[src/rtl/instr_fetch_unit.sv]
// -----------------------------------------------------------------------------
// instr_fetch_unit
//
// Instruction fetch front end. Holds the PC, fetches one 32-bit word at a time
// from instruction memory over a req/ack handshake, and presents the word plus
// its OpCode/Funct fields to the decoder over a valid/ready handshake. The
// next PC is chosen from Jump/Branch/Zero sampled when decode accepts.
//
// Ports:
//   clk, rst_n          clock (rising edge), asynchronous active-low reset
//   ImemReq/ImemAddr    fetch request and word-aligned address (out)
//   ImemRdata/ImemAck   fetched word and its one-cycle response strobe (in)
//   InstrValid          Instr/OpCode/Funct/PC valid to decode (out)
//   InstrReady          decode accepts the held instruction (in)
//   Instr               held instruction register (out)
//   OpCode, Funct       Instr[31:26], Instr[5:0] (out)
//   PC, PCPlus4         address of held instruction and PC+4 (out)
//   Jump, Branch, Zero  control-flow inputs, sampled only at accept (in)
// -----------------------------------------------------------------------------
module instr_fetch_unit #(
   parameter logic [31:0] RESET_PC = 32'h0000_0000
) (
   input  logic        clk,
   input  logic        rst_n,
   output logic        ImemReq,
   output logic [31:0] ImemAddr,
   input  logic [31:0] ImemRdata,
   input  logic        ImemAck,
   output logic        InstrValid,
   input  logic        InstrReady,
   output logic [31:0] Instr,
   output logic [5:0]  OpCode,
   output logic [5:0]  Funct,
   output logic [31:0] PC,
   output logic [31:0] PCPlus4,
   input  logic        Jump,
   input  logic        Branch,
   input  logic        Zero
);

   typedef enum logic [1:0] {
      IDLE  = 2'd0,
      FETCH = 2'd1,
      HOLD  = 2'd2
   } state_t;

   // Low address bits are forced to zero so a misaligned RESET_PC can never
   // produce a misaligned fetch.
   localparam logic [31:0] RESET_PC_ALIGNED = {RESET_PC[31:2], 2'b00};

   state_t      state_q, state_d;
   logic [31:0] pc_q, pc_d;
   logic [31:0] ir_q, ir_d;

   logic [31:0] pc_plus4;
   logic [31:0] jump_target;
   logic [31:0] branch_target;
   logic [31:0] next_pc;
   logic        accept;

   // Sequential PC wraps naturally modulo 2^32.
   assign pc_plus4      = pc_q + 32'd4;
   assign jump_target   = {pc_plus4[31:28], ir_q[25:0], 2'b00};
   assign branch_target = pc_plus4 + {{14{ir_q[15]}}, ir_q[15:0], 2'b00};

   assign accept = (state_q == HOLD) && InstrReady;

   // Jump has priority over a taken branch; an untaken branch is sequential.
   always_comb begin
      next_pc = pc_plus4;
      if (Jump) begin
         next_pc = jump_target;
      end else if (Branch && Zero) begin
         next_pc = branch_target;
      end
   end

   // NOTE: every signal written here gets a default first, so no path can
   // leave it unassigned and infer a latch.
   always_comb begin
      state_d = state_q;
      pc_d    = pc_q;
      ir_d    = ir_q;
      case (state_q)
         // One dead cycle after reset; any ack still in flight from a fetch
         // cut short by reset lands here and is dropped.
         IDLE: state_d = FETCH;
         FETCH: begin
            if (ImemAck) begin
               ir_d    = ImemRdata;
               state_d = HOLD;
            end
         end
         HOLD: begin
            if (accept) begin
               pc_d    = {next_pc[31:2], 2'b00};
               state_d = FETCH;
            end
         end
         default: state_d = IDLE;
      endcase
   end

   // NOTE: state registers use non-blocking assignments so every flop samples
   // the pre-edge values of the others.
   always_ff @(posedge clk or negedge rst_n) begin
      if (!rst_n) begin
         state_q <= IDLE;
         pc_q    <= RESET_PC_ALIGNED;
         ir_q    <= 32'd0;
      end else begin
         state_q <= state_d;
         pc_q    <= pc_d;
         ir_q    <= ir_d;
      end
   end

   assign ImemReq    = (state_q == FETCH);
   assign ImemAddr   = pc_q;
   assign InstrValid = (state_q == HOLD);
   assign Instr      = ir_q;
   assign OpCode     = ir_q[31:26];
   assign Funct      = ir_q[5:0];
   assign PC         = pc_q;
   assign PCPlus4    = pc_plus4;

endmodule

[config.mk]
export PLATFORM = asap7
export DESIGN_NAME = instr_fetch_unit
export DESIGN_NICKNAME = d
export VERILOG_FILES = /design/src/rtl/instr_fetch_unit.sv
export SDC_FILE = /design/constraint.sdc
export NUM_CORES = 1
export LEC_CHECK = 0
export BUFFER_PORTS_ARGS = -buffer_cell BUFx3_ASAP7_75t_R
export CAP_MARGIN = 20
export CELL_PAD_IN_SITES_DETAIL_PLACEMENT = 2
export CELL_PAD_IN_SITES_GLOBAL_PLACEMENT = 2
export CORE_UTILIZATION = 35
export CORNER = TC
export CTS_CLUSTER_DIAMETER = 5
export DETAILED_ROUTE_END_ITERATION = 8
export GPL_TIMING_DRIVEN = 0
export PLACE_DENSITY = 0.85
export SLEW_MARGIN = 20
export SYNTH_ARGS = -nofsm -noshare
export SYNTH_HDL_FRONTEND = slang
export SYNTH_SLANG_ARGS = --single-unit
[constraint.sdc]
# times in ps, capacitances in fF
create_clock -name clk -period 690 [get_ports clk]
set_input_delay 34.5 -clock clk [delete_from_list [all_inputs] [get_ports clk]]
set_output_delay 34.5 -clock clk [all_outputs]
set_load 0.5 [all_outputs]
# Word level (Yosys, flattened, before mapping)
# Index checks and enable logic that the tools add are counted.
# word_totals
regBits	64
in_bits	39
out_inout_bits	142
wordCells	20
# op_classes
n_addsub	2
eq_ne	4
mux	5
n_reduce_logical	6
# op_table
cell	count
2-to-1 mux 32 bit	2
adder 32 x 3 -> 32 bit (second input constant)	1
adder 32 bit	1
case mux 2 bit (3 select lines)	1
AND reduction 2 bit	3
2-to-1 mux 2 bit	2
inequality test 2 x 1 -> 1 bit (second input constant)	2
== test 2 x 1 -> 1 bit (second input constant)	1
== test 2 bit (second input constant)	1
logical AND 1 bit	2
logical NOT 2 bit	1

# Longest topological paths before layout
# Gate-level depths: netlist of the first run.
# depth
ltp_word	4
ltp_mapped	15
depth_no_buf	15

# Worst setup path before layout of the first run
# OpenSTA, ideal clock, no wires.
# synth_path
kind	reg2reg
start	reg pc_q[11] (netlist: ImemAddr[11])
end	reg pc_q[28] (netlist: ImemAddr[28])
setup_time_ps	21.7
arrival_time_ps	540.1
required_time_ps	668.3
path_slack_ps	128.2
stages_incl_launch_ff	14
n_path_buf	2
period_less_slack_ps	561.8
cell_sequence	DFFASRHQNx1 -> BUFx2 -> OR4x1 -> OR5x1 -> BUFx3 -> OR3x2 -> XNOR2x1 -> OR4x1 -> OA211x2 -> OA31x2 -> OR3x1 -> OR5x1 -> NAND3x1 -> AND4x2
# synth_via
elab_chain_cells	4
# synth_lines
element	line_no	rtl
start: declaration	52	logic [31:0] pc_q, pc_d;
start signal: assignment	113	pc_q <= pc_d;
adder 32 x 3 -> 32 bit (*)	62	assign pc_plus4 = pc_q + 32'd4;
adder 32 bit	64	assign branch_target = pc_plus4 + {{14{ir_q[15]}}, ir_q[15:0], 2'b00};
2-to-1 mux 32 bit	73	end else if (Branch && Zero) begin
2-to-1 mux 32 bit (*)	71	if (Jump) begin
# Every way passes the cells marked *; elsewhere a longest branch is shown, timed or not.
# A chain may end at the register's enable or synchronous reset.

# Worst setup path in the final report of the first run
# layout_path
start	reg pc_q[2] (netlist: ImemAddr[2])
end	reg pc_q[27] (netlist: ImemAddr[27])
# layout_via
elab_chain_cells	4
# layout_lines
element	line_no
adder 32 x 3 -> 32 bit (*)	62
adder 32 bit	64
2-to-1 mux 32 bit (*)	73
2-to-1 mux 32 bit (*)	71
# Marked as above.

==> results.md, run 1 <==
* CP endpoint kind: flop
* Crit path DAT at 684 ps
* Worst skew pair latency at 66 ps
* Crit path time final at roughly 630 ps
* H-Tree Level Count at 3
* Number of clock sinks at 64
* Core Footprint at 281 µm²
* Final Hold Fails at 12
* CTS tree: done
* Total gr overflow at 0
* Total power per unit cell area at around 11000 nW/µm²
* Delay-heaviest family, CP: compound AO/OA/AOI/OAI gates
* Final ANT Viol Nets at 0
* DP Cell Count at 1203
* Maximum clock path buffer count at 2
* First-pass GRT wire length at 5160 µm
* Final number of setup-violating endpoints at 0
* Clock transition at path regs at 23 ps
* Clk_skew at between 3 and 4 ps
* Yosys warns at 1
* Global Route Usage Sum at a little under an eighth
* Post-synthesis sequential area ratio at 24.4%
* Vias per cell at 7.42
* DR top layer: M5
* Worst setup SP type: flop
* Post-Synthesis Cell Area at 99.6 µm²
* Final Power at 1.42 mW
* Leak at 97.2 nW
* Hold crit path type: primary input to asynchronous set/reset pin
* Final Cycle Share at 91.8%
* Die height at 18.9 µm
* Post-DR wirelength/cell at roughly 2.7 µm
* Largest net degree at the start of global routing at 65
* P&R area growth vs syn at 28.2%
* Setup Crit Path Kind: flop to flop
* Fmax at 1.58 GHz
* Worst hold slack at -5.77 ps
* Max-cap violations at 0
* DRT iter0 DRCs at 162
* Syn Inst Count at around 840
* TritonCTS Buffers at 9
* Avg Inst Size Synth at 0.119 µm²
* Std-Cell Rows at 62
* WL M4 at 314 µm
* Most common flop cell mapped by yosys: DFFASRHQNx1
* Wl on M2 at 1340 µm
* M3 wire length at ~1800 µm
* Max-slew violation count at 0
* Synth Register Bits at 64
* Antenna Cells at 0
* Die X at 18.9 µm
* Clock Tree Root: BUFx4
* Yosys cell types at 42
* Final WL at 3490 µm
* Share of post-route cells with drive strength above 1 at 46.2%
* HPWL after DPL at 2540 µm
* Final Wtd Congestion at ~0.60
* Post-synthesis async set-or-reset flop share at 100%
* Setup TNS at 0 ps
* Final core utilization at between 40 and 50%
* CP required at 740 ps
* Peak supply drop at 2710 µV
* Starting Density at 35.4%
* Vias in the first global route at 8993
* Slew margin rel. at 21.2%
* Slowest stage cell, crit path: DFFASRHQNx1
* Final Non-Filler Cells at ~1300
* Violated checks: negative hold slack
* Drt drc at 0
* RSZ-0062 raised after global routing: no
* Worst-path maximum fanout at 10
* Pin slew with the least headroom to its limit at 252 ps
* Top-count cell post-synth: BUFx2
* Drt pass-1 iters at 4
* Share of the synthesized area in the top cell type at 24.4%
* Dominant cells by area after synthesis: DFFASRHQNx1 24%, BUFx2 7.6%, XNOR2x2 7.2%
* Total vias in the final route at 9509
* Die Area at 356 µm²
* Max incr delay on CP at 78 ps
* IO Pins at 181
* Synth top cells by count: 104 x BUFx2, 98 x INVx1, 82 x AO21x1
* Fin nets at 1193
* Critical path cell sequence: BUFx2, XNOR2x2, FAx1, FAx1, AOI221x1, OR3x1, AND4x1, AND2x2, OAI21x1, AO21x1, AO221x1, AO21x1, AND4x1, OA31x2
* Synth area leader: DFFASRHQNx1
* Buf+Inv Stages, Crit Path at 1
* PortBufs at 174
* Status: finished, violations left
-- worst register-to-register path, stage delays in order (launching register included) --
cell and delay, ps:
DFFASRHQNx1 78, BUFx2 46, XNOR2x2 40, FAx1 38, FAx1 76, AOI221x1 52, OR3x1 44, AND4x1 26
AND2x2 24, OAI21x1 19, AO21x1 40, AO221x1 51, AO21x1 23, AND4x1 32, OA31x2 29
-- report_power, final --
part / total, mW / internal [mW] / switching (mW)
registers: 0.244 / 0.189 / 0.0551
clock network: 0.0868 / 0.0394 / 0.0475
logic: 1.09 / 0.556 / 0.533
total: 1.42 / 0.785 / 0.636
-- state kept, by name (all words and copies together), names as in the netlist --
signal,flops
Instr,32
ImemAddr,30
state_q,2
-- metal layers --
layer	track usage (%)	vias to the layer above
M1	-	3430
M5	2.45	0
M7	0	-
M3	24.5	559
M6	0	0
M2	25.8	5419
M4	3.47	101
-- metrics by stage --
stage	cell area [µm²]	hold WS, ps	setup WS, ps
3_3_place_gp	121	57.7	71.8
2_1_floorplan	103	13.3	128
5_1_grt	128	0.379	37.5
4_1_cts	126	0.0203	60.0
3_5_place_dp	121	58.1	68.4
6_report	128	-5.77	56.4
-- worst paths after layout --
kind / slack, ps / startpoint / cells past startpoint / endpoint
worst min-delay path: -6 / rst_n / 1 / Instr[12]
max in group asynchronous: 624 / rst_n / 1 / Instr[28]
worst max register to register: 56 / ImemAddr[2] / 14 / ImemAddr[27]
min in group clk: 5 / ImemRdata[15] / 3 / Instr[15]
worst min register to register: 65 / ImemAddr[31] / 1 / ImemAddr[31]
worst max-delay path: 56 / ImemAddr[2] / 14 / ImemAddr[27]
-- repair_timing --
item,CTS,global route
hold buffers,45,17
setup buffers,0,0
gates resized for setup,0,0
hold endpoints to repair,35,17
endpoints found under the setup margin,0,0
-- area by class of cell --
type,count,area [µm²]
Sequential cell,64,24.3
Multi-Input combinational cell,563,62.9
Tie cell,70,3.06
Clock buffer,12,1.40
Buffer,108,7.93
Fill cell,2013,153
Tap cell,124,3.62
Clock inverter,4,0.306
Timing Repair Buffer,236,19.7
Inverter,100,4.40
-- cell families (layout without fill, tap and decap cells) --
family | count (synthesis) | count (layout) | synth area share, %
flops | 64 | 64 | 24.4
fa+ha+maj | 9 | 9 | 1.33
xor+xnor | 49 | 49 | 7.91
compound gates | 234 | 234 | 28.1
other cells | 2 | 70 | 0.0878
simple gates | 271 | 271 | 25.8
buf+inv | 208 | 460 | 12.4
-- placed cells by master (no fill, tap or decap), drive strengths merged, types with 10 or more instances in the layout --
master | Yosys | final
OA21 | 36 | 36
AO21 | 82 | 82
TIEHI | 1 | 64
OR5 | 15 | 15
AND3 | 27 | 27
AO221 | 17 | 17
OAI21 | 18 | 18
OR2 | 15 | 15
NAND2 | 36 | 36
BUF | 108 | 356
OA211 | 14 | 14
INV | 100 | 104
XNOR2 | 46 | 46
OA22 | 11 | 11
OR3 | 44 | 44
DFFASRHQN | 64 | 64
NOR2 | 52 | 52
AND2 | 28 | 28
AND4 | 15 | 15
AOI21 | 10 | 10
OR4 | 23 | 23
AOI211 | 12 | 12
(Power assumes the default switching activity.)
==> run 2, diff against run 1 <==
--- a/config.mk
+++ b/config.mk
@@ -14,6 +14,7 @@
 export CTS_CLUSTER_DIAMETER = 5
 export DETAILED_ROUTE_END_ITERATION = 8
 export GPL_TIMING_DRIVEN = 0
+export MAX_ROUTING_LAYER = M5
 export PLACE_DENSITY = 0.85
 export SLEW_MARGIN = 20
 export SYNTH_ARGS = -nofsm -noshare
==> run 2 against run 1 <==
The run still ends with negative hold slack unresolved. First-iteration DRC count grew 4.9%. Maximum frequency is essentially flat. Worst setup slack gained 0.52 ps. Global-route usage grew 3.5 points. Clock-buffer cell count is the same. Clock skew shrank 0.11 ps. Sequential power is essentially flat. Cell area is essentially flat. Total power is essentially flat. Critical path type unchanged.
==> results.md, run 2 (synthesized netlist as in run 1, its figures left out) <==
* H-Tree Level Count at 3 (unchanged)
* Violated checks: negative hold slack (unchanged)
* Worst-path maximum fanout at 10 (unchanged)
* DRT iter0 DRCs at 170 (was 162)
* Final WL at 3500 µm (was 3490 µm)
* Leak at 97.2 nW (about the same)
* Final number of setup-violating endpoints at 0 (unchanged)
* Hold crit path type: primary input to asynchronous set/reset pin (unchanged)
* Peak supply drop at 2730 µV (was 2710 µV)
* M3 Use GR at 24.1% (was 24.5%)
* Max incr delay on CP at 77 ps (was 78 ps)
* DP Cell Count at 1203 (unchanged)
* Total power per unit cell area at 11100 nW/µm² (about the same)
* Setup Crit Path Kind: flop to flop (unchanged)
* Max reg flops at 32 (unchanged)
* Clock Tree Root: BUFx4 (unchanged)
* Die X at 18.9 µm (unchanged)
* Worst setup SP type: flop (unchanged)
* Crit path time final at 633 ps (was 634 ps)
* Antenna Cells at 0 (unchanged)
* Drt drc at 0 (unchanged)
* Seq pwr share at 17.2% (about the same)
* CP endpoint kind: flop (unchanged)
* Number of clock sinks at 64 (unchanged)
* Maximum clock path buffer count at 2 (unchanged)
* Post-CTS setup buffers at 0 (unchanged)
* M4 Track Usage GR at 3.31% (was 3.47%)
* PortBufs at 174 (unchanged)
* Commonest cells after routing, fill and taps aside: 178 x BUFx3, 168 x BUFx2, 98 x INVx1, 82 x AO21x1 (was 178 x BUFx3, 167 x BUFx2, 98 x INVx1, 82 x AO21x1)
* RSZ-0062 raised after global routing: no (unchanged)
* Core Footprint at 281 µm² (unchanged)
* Cell area after layout at 128 µm² (about the same)
* Setup TNS at 0 ps (unchanged)
* Total vias in the final route at 9483 (was 9509)
* Final Hold Fails at 5 (was 12)
* P&R area growth vs syn at 28.2% (about the same)
* Drt pass-1 iters at 4 (unchanged)
* Cell Area, Placed at 121 µm² (unchanged)
* Worst skew pair latency at 66 ps (about the same)
* Share of post-route cells with drive strength above 1 at 46.3% (was 46.2%)
* Fin nets at 1194 (was 1193)
* Global Route Usage Sum at 15.1% (was 11.6%)
* Slew margin rel. at 24.5% (was 21.2%)
* Worst hold slack at -4.08 ps (was -5.77 ps)
* Starting Density at 35.4% (unchanged)
* First-pass GRT wire length at 5150 µm (was 5160 µm)
* Logic pwr share at 76.7% (about the same)
* CTS tree: done (unchanged)
* Final Cycle Share at 91.7% (was 91.8%)
* Most common cell after layout, fill and taps aside: BUFx3 (unchanged)
* HPWL after DPL at 2540 µm (unchanged)
* TritonCTS Buffers at 9 (unchanged)
* Max-cap violations at 0 (unchanged)
* Clock transition at path regs at 25 ps (was 23 ps)
* GRT busiest layer: M2 (unchanged)
* Status: finished, violations left (unchanged)
* Vias per cell at 7.40 (was 7.42)
* Final Non-Filler Cells at 1282 (was 1281)
* Final ANT Viol Nets at 0 (unchanged)
* Largest net degree at the start of global routing at 65 (unchanged)
* Sw Ratio at 44.8% (about the same)
* Clk_skew at 3.83 ps (was 3.94 ps)
* Fmax at 1.58 GHz (about the same)
* CP required at 740 ps (about the same)
* Critical path cell sequence: BUFx2, XNOR2x2, FAx1, FAx1, AOI221x1, OR3x1, AND4x1, AND2x2, OAI21x1, AO21x1, AO221x1, AO21x1, AND4x1, OA31x2 (unchanged)
* Final Power at 1.42 mW (about the same)
* Power share of the clock group at 6.1% (about the same)
* P_int at 0.785 mW (about the same)
* Vias in the first global route at 8979 (was 8993)
* Slowest stage cell, crit path: DFFASRHQNx1 (unchanged)
* Crit path DAT at 683 ps (was 684 ps)
* IO Pins at 181 (unchanged)
* Die height at 18.9 µm (unchanged)
* Total gr overflow at 0 (unchanged)
* M2 Usage GRT at 26.1% (was 25.8%)
* Psw at 0.636 mW (about the same)
* Pin slew with the least headroom to its limit at 241 ps (was 252 ps)
* Final Wtd Congestion at 0.664 (was 0.603)
* Max-slew violation count at 0 (unchanged)
* Std-Cell Rows at 62 (unchanged)
* Post-DR wirelength/cell at 2.73 µm (about the same)
* Die Area at 356 µm² (unchanged)
run 2: cell count changes in the layout (fill, tap and decap cells not counted), sizes merged:
cell,before,now
BUF,356,357
run 2: layer usage:
metal	vias to the layer above	wire length (µm)
M7	-	0
M6	0	0
M5	0	90
M4	109	295
M3	541	1740
M2	5401	1370
M1	3432	-
run 2: worst paths after layout:
path | slack, ps | startpoint | cells past startpoint | end
min in group clk | 4 | ImemRdata[25] | 3 | Instr[25]
hold / removal | -4 | rst_n | 1 | Instr[12]
max in group asynchronous | 630 | rst_n | 1 | Instr[26]
hold reg to reg | 65 | ImemAddr[31] | 1 | ImemAddr[31]
setup / recovery | 57 | ImemAddr[2] | 14 | ImemAddr[27]
setup reg to reg | 57 | ImemAddr[2] | 14 | ImemAddr[27]
run 2: worst max-delay path: cells and delay by family (launching register included):
family                   cells  cell delay, ps
AO/OA/AOI/OAI                6             211
AND/OR/NAND/NOR              4             125
XOR/XNOR                     1              40
flip-flops                   1              77
adder cells (fa/ha/maj)      2             114
buffers and inverters        1              45
run 2: area by class of cell:
class                      instances  area [µm²]
multi-input combinational        563        62.9
sequential                        64        24.3
buffer                           108        7.93
tap                              124        3.62
inverter                         100        4.40
fill                            2008         153
clock buffer                      12        1.40
timing repair buffer             237        19.8
tie                               70        3.06
clock inverter                     4       0.306
run 2: what timing repair did:
item,CTS,global route
resized for setup,0,0
hold endpoints to repair,35,17
endpoints found under the setup margin,0,0
hold buffers,46,17
run 2: power by group through the flow:
stage / registers, mW / clock network, mW / logic (mW)
after floorplan: 0.237 / 0 / 0.783
after global placement: 0.245 / 0 / 1.07
after detailed placement: 0.246 / 0 / 1.08
after CTS: 0.243 / 0.0874 / 1.08
after global routing: 0.248 / 0.0916 / 1.14
final: 0.244 / 0.0874 / 1.09
run 2: stage by stage:
stage	util [%]	worst slack (ps)
after floorplan	-	128
after CTS	45.0	60.0
after global routing	45.4	37.0
after global placement	43.2	71.7
after detailed placement	43.2	68.3
final	45.4	57.0
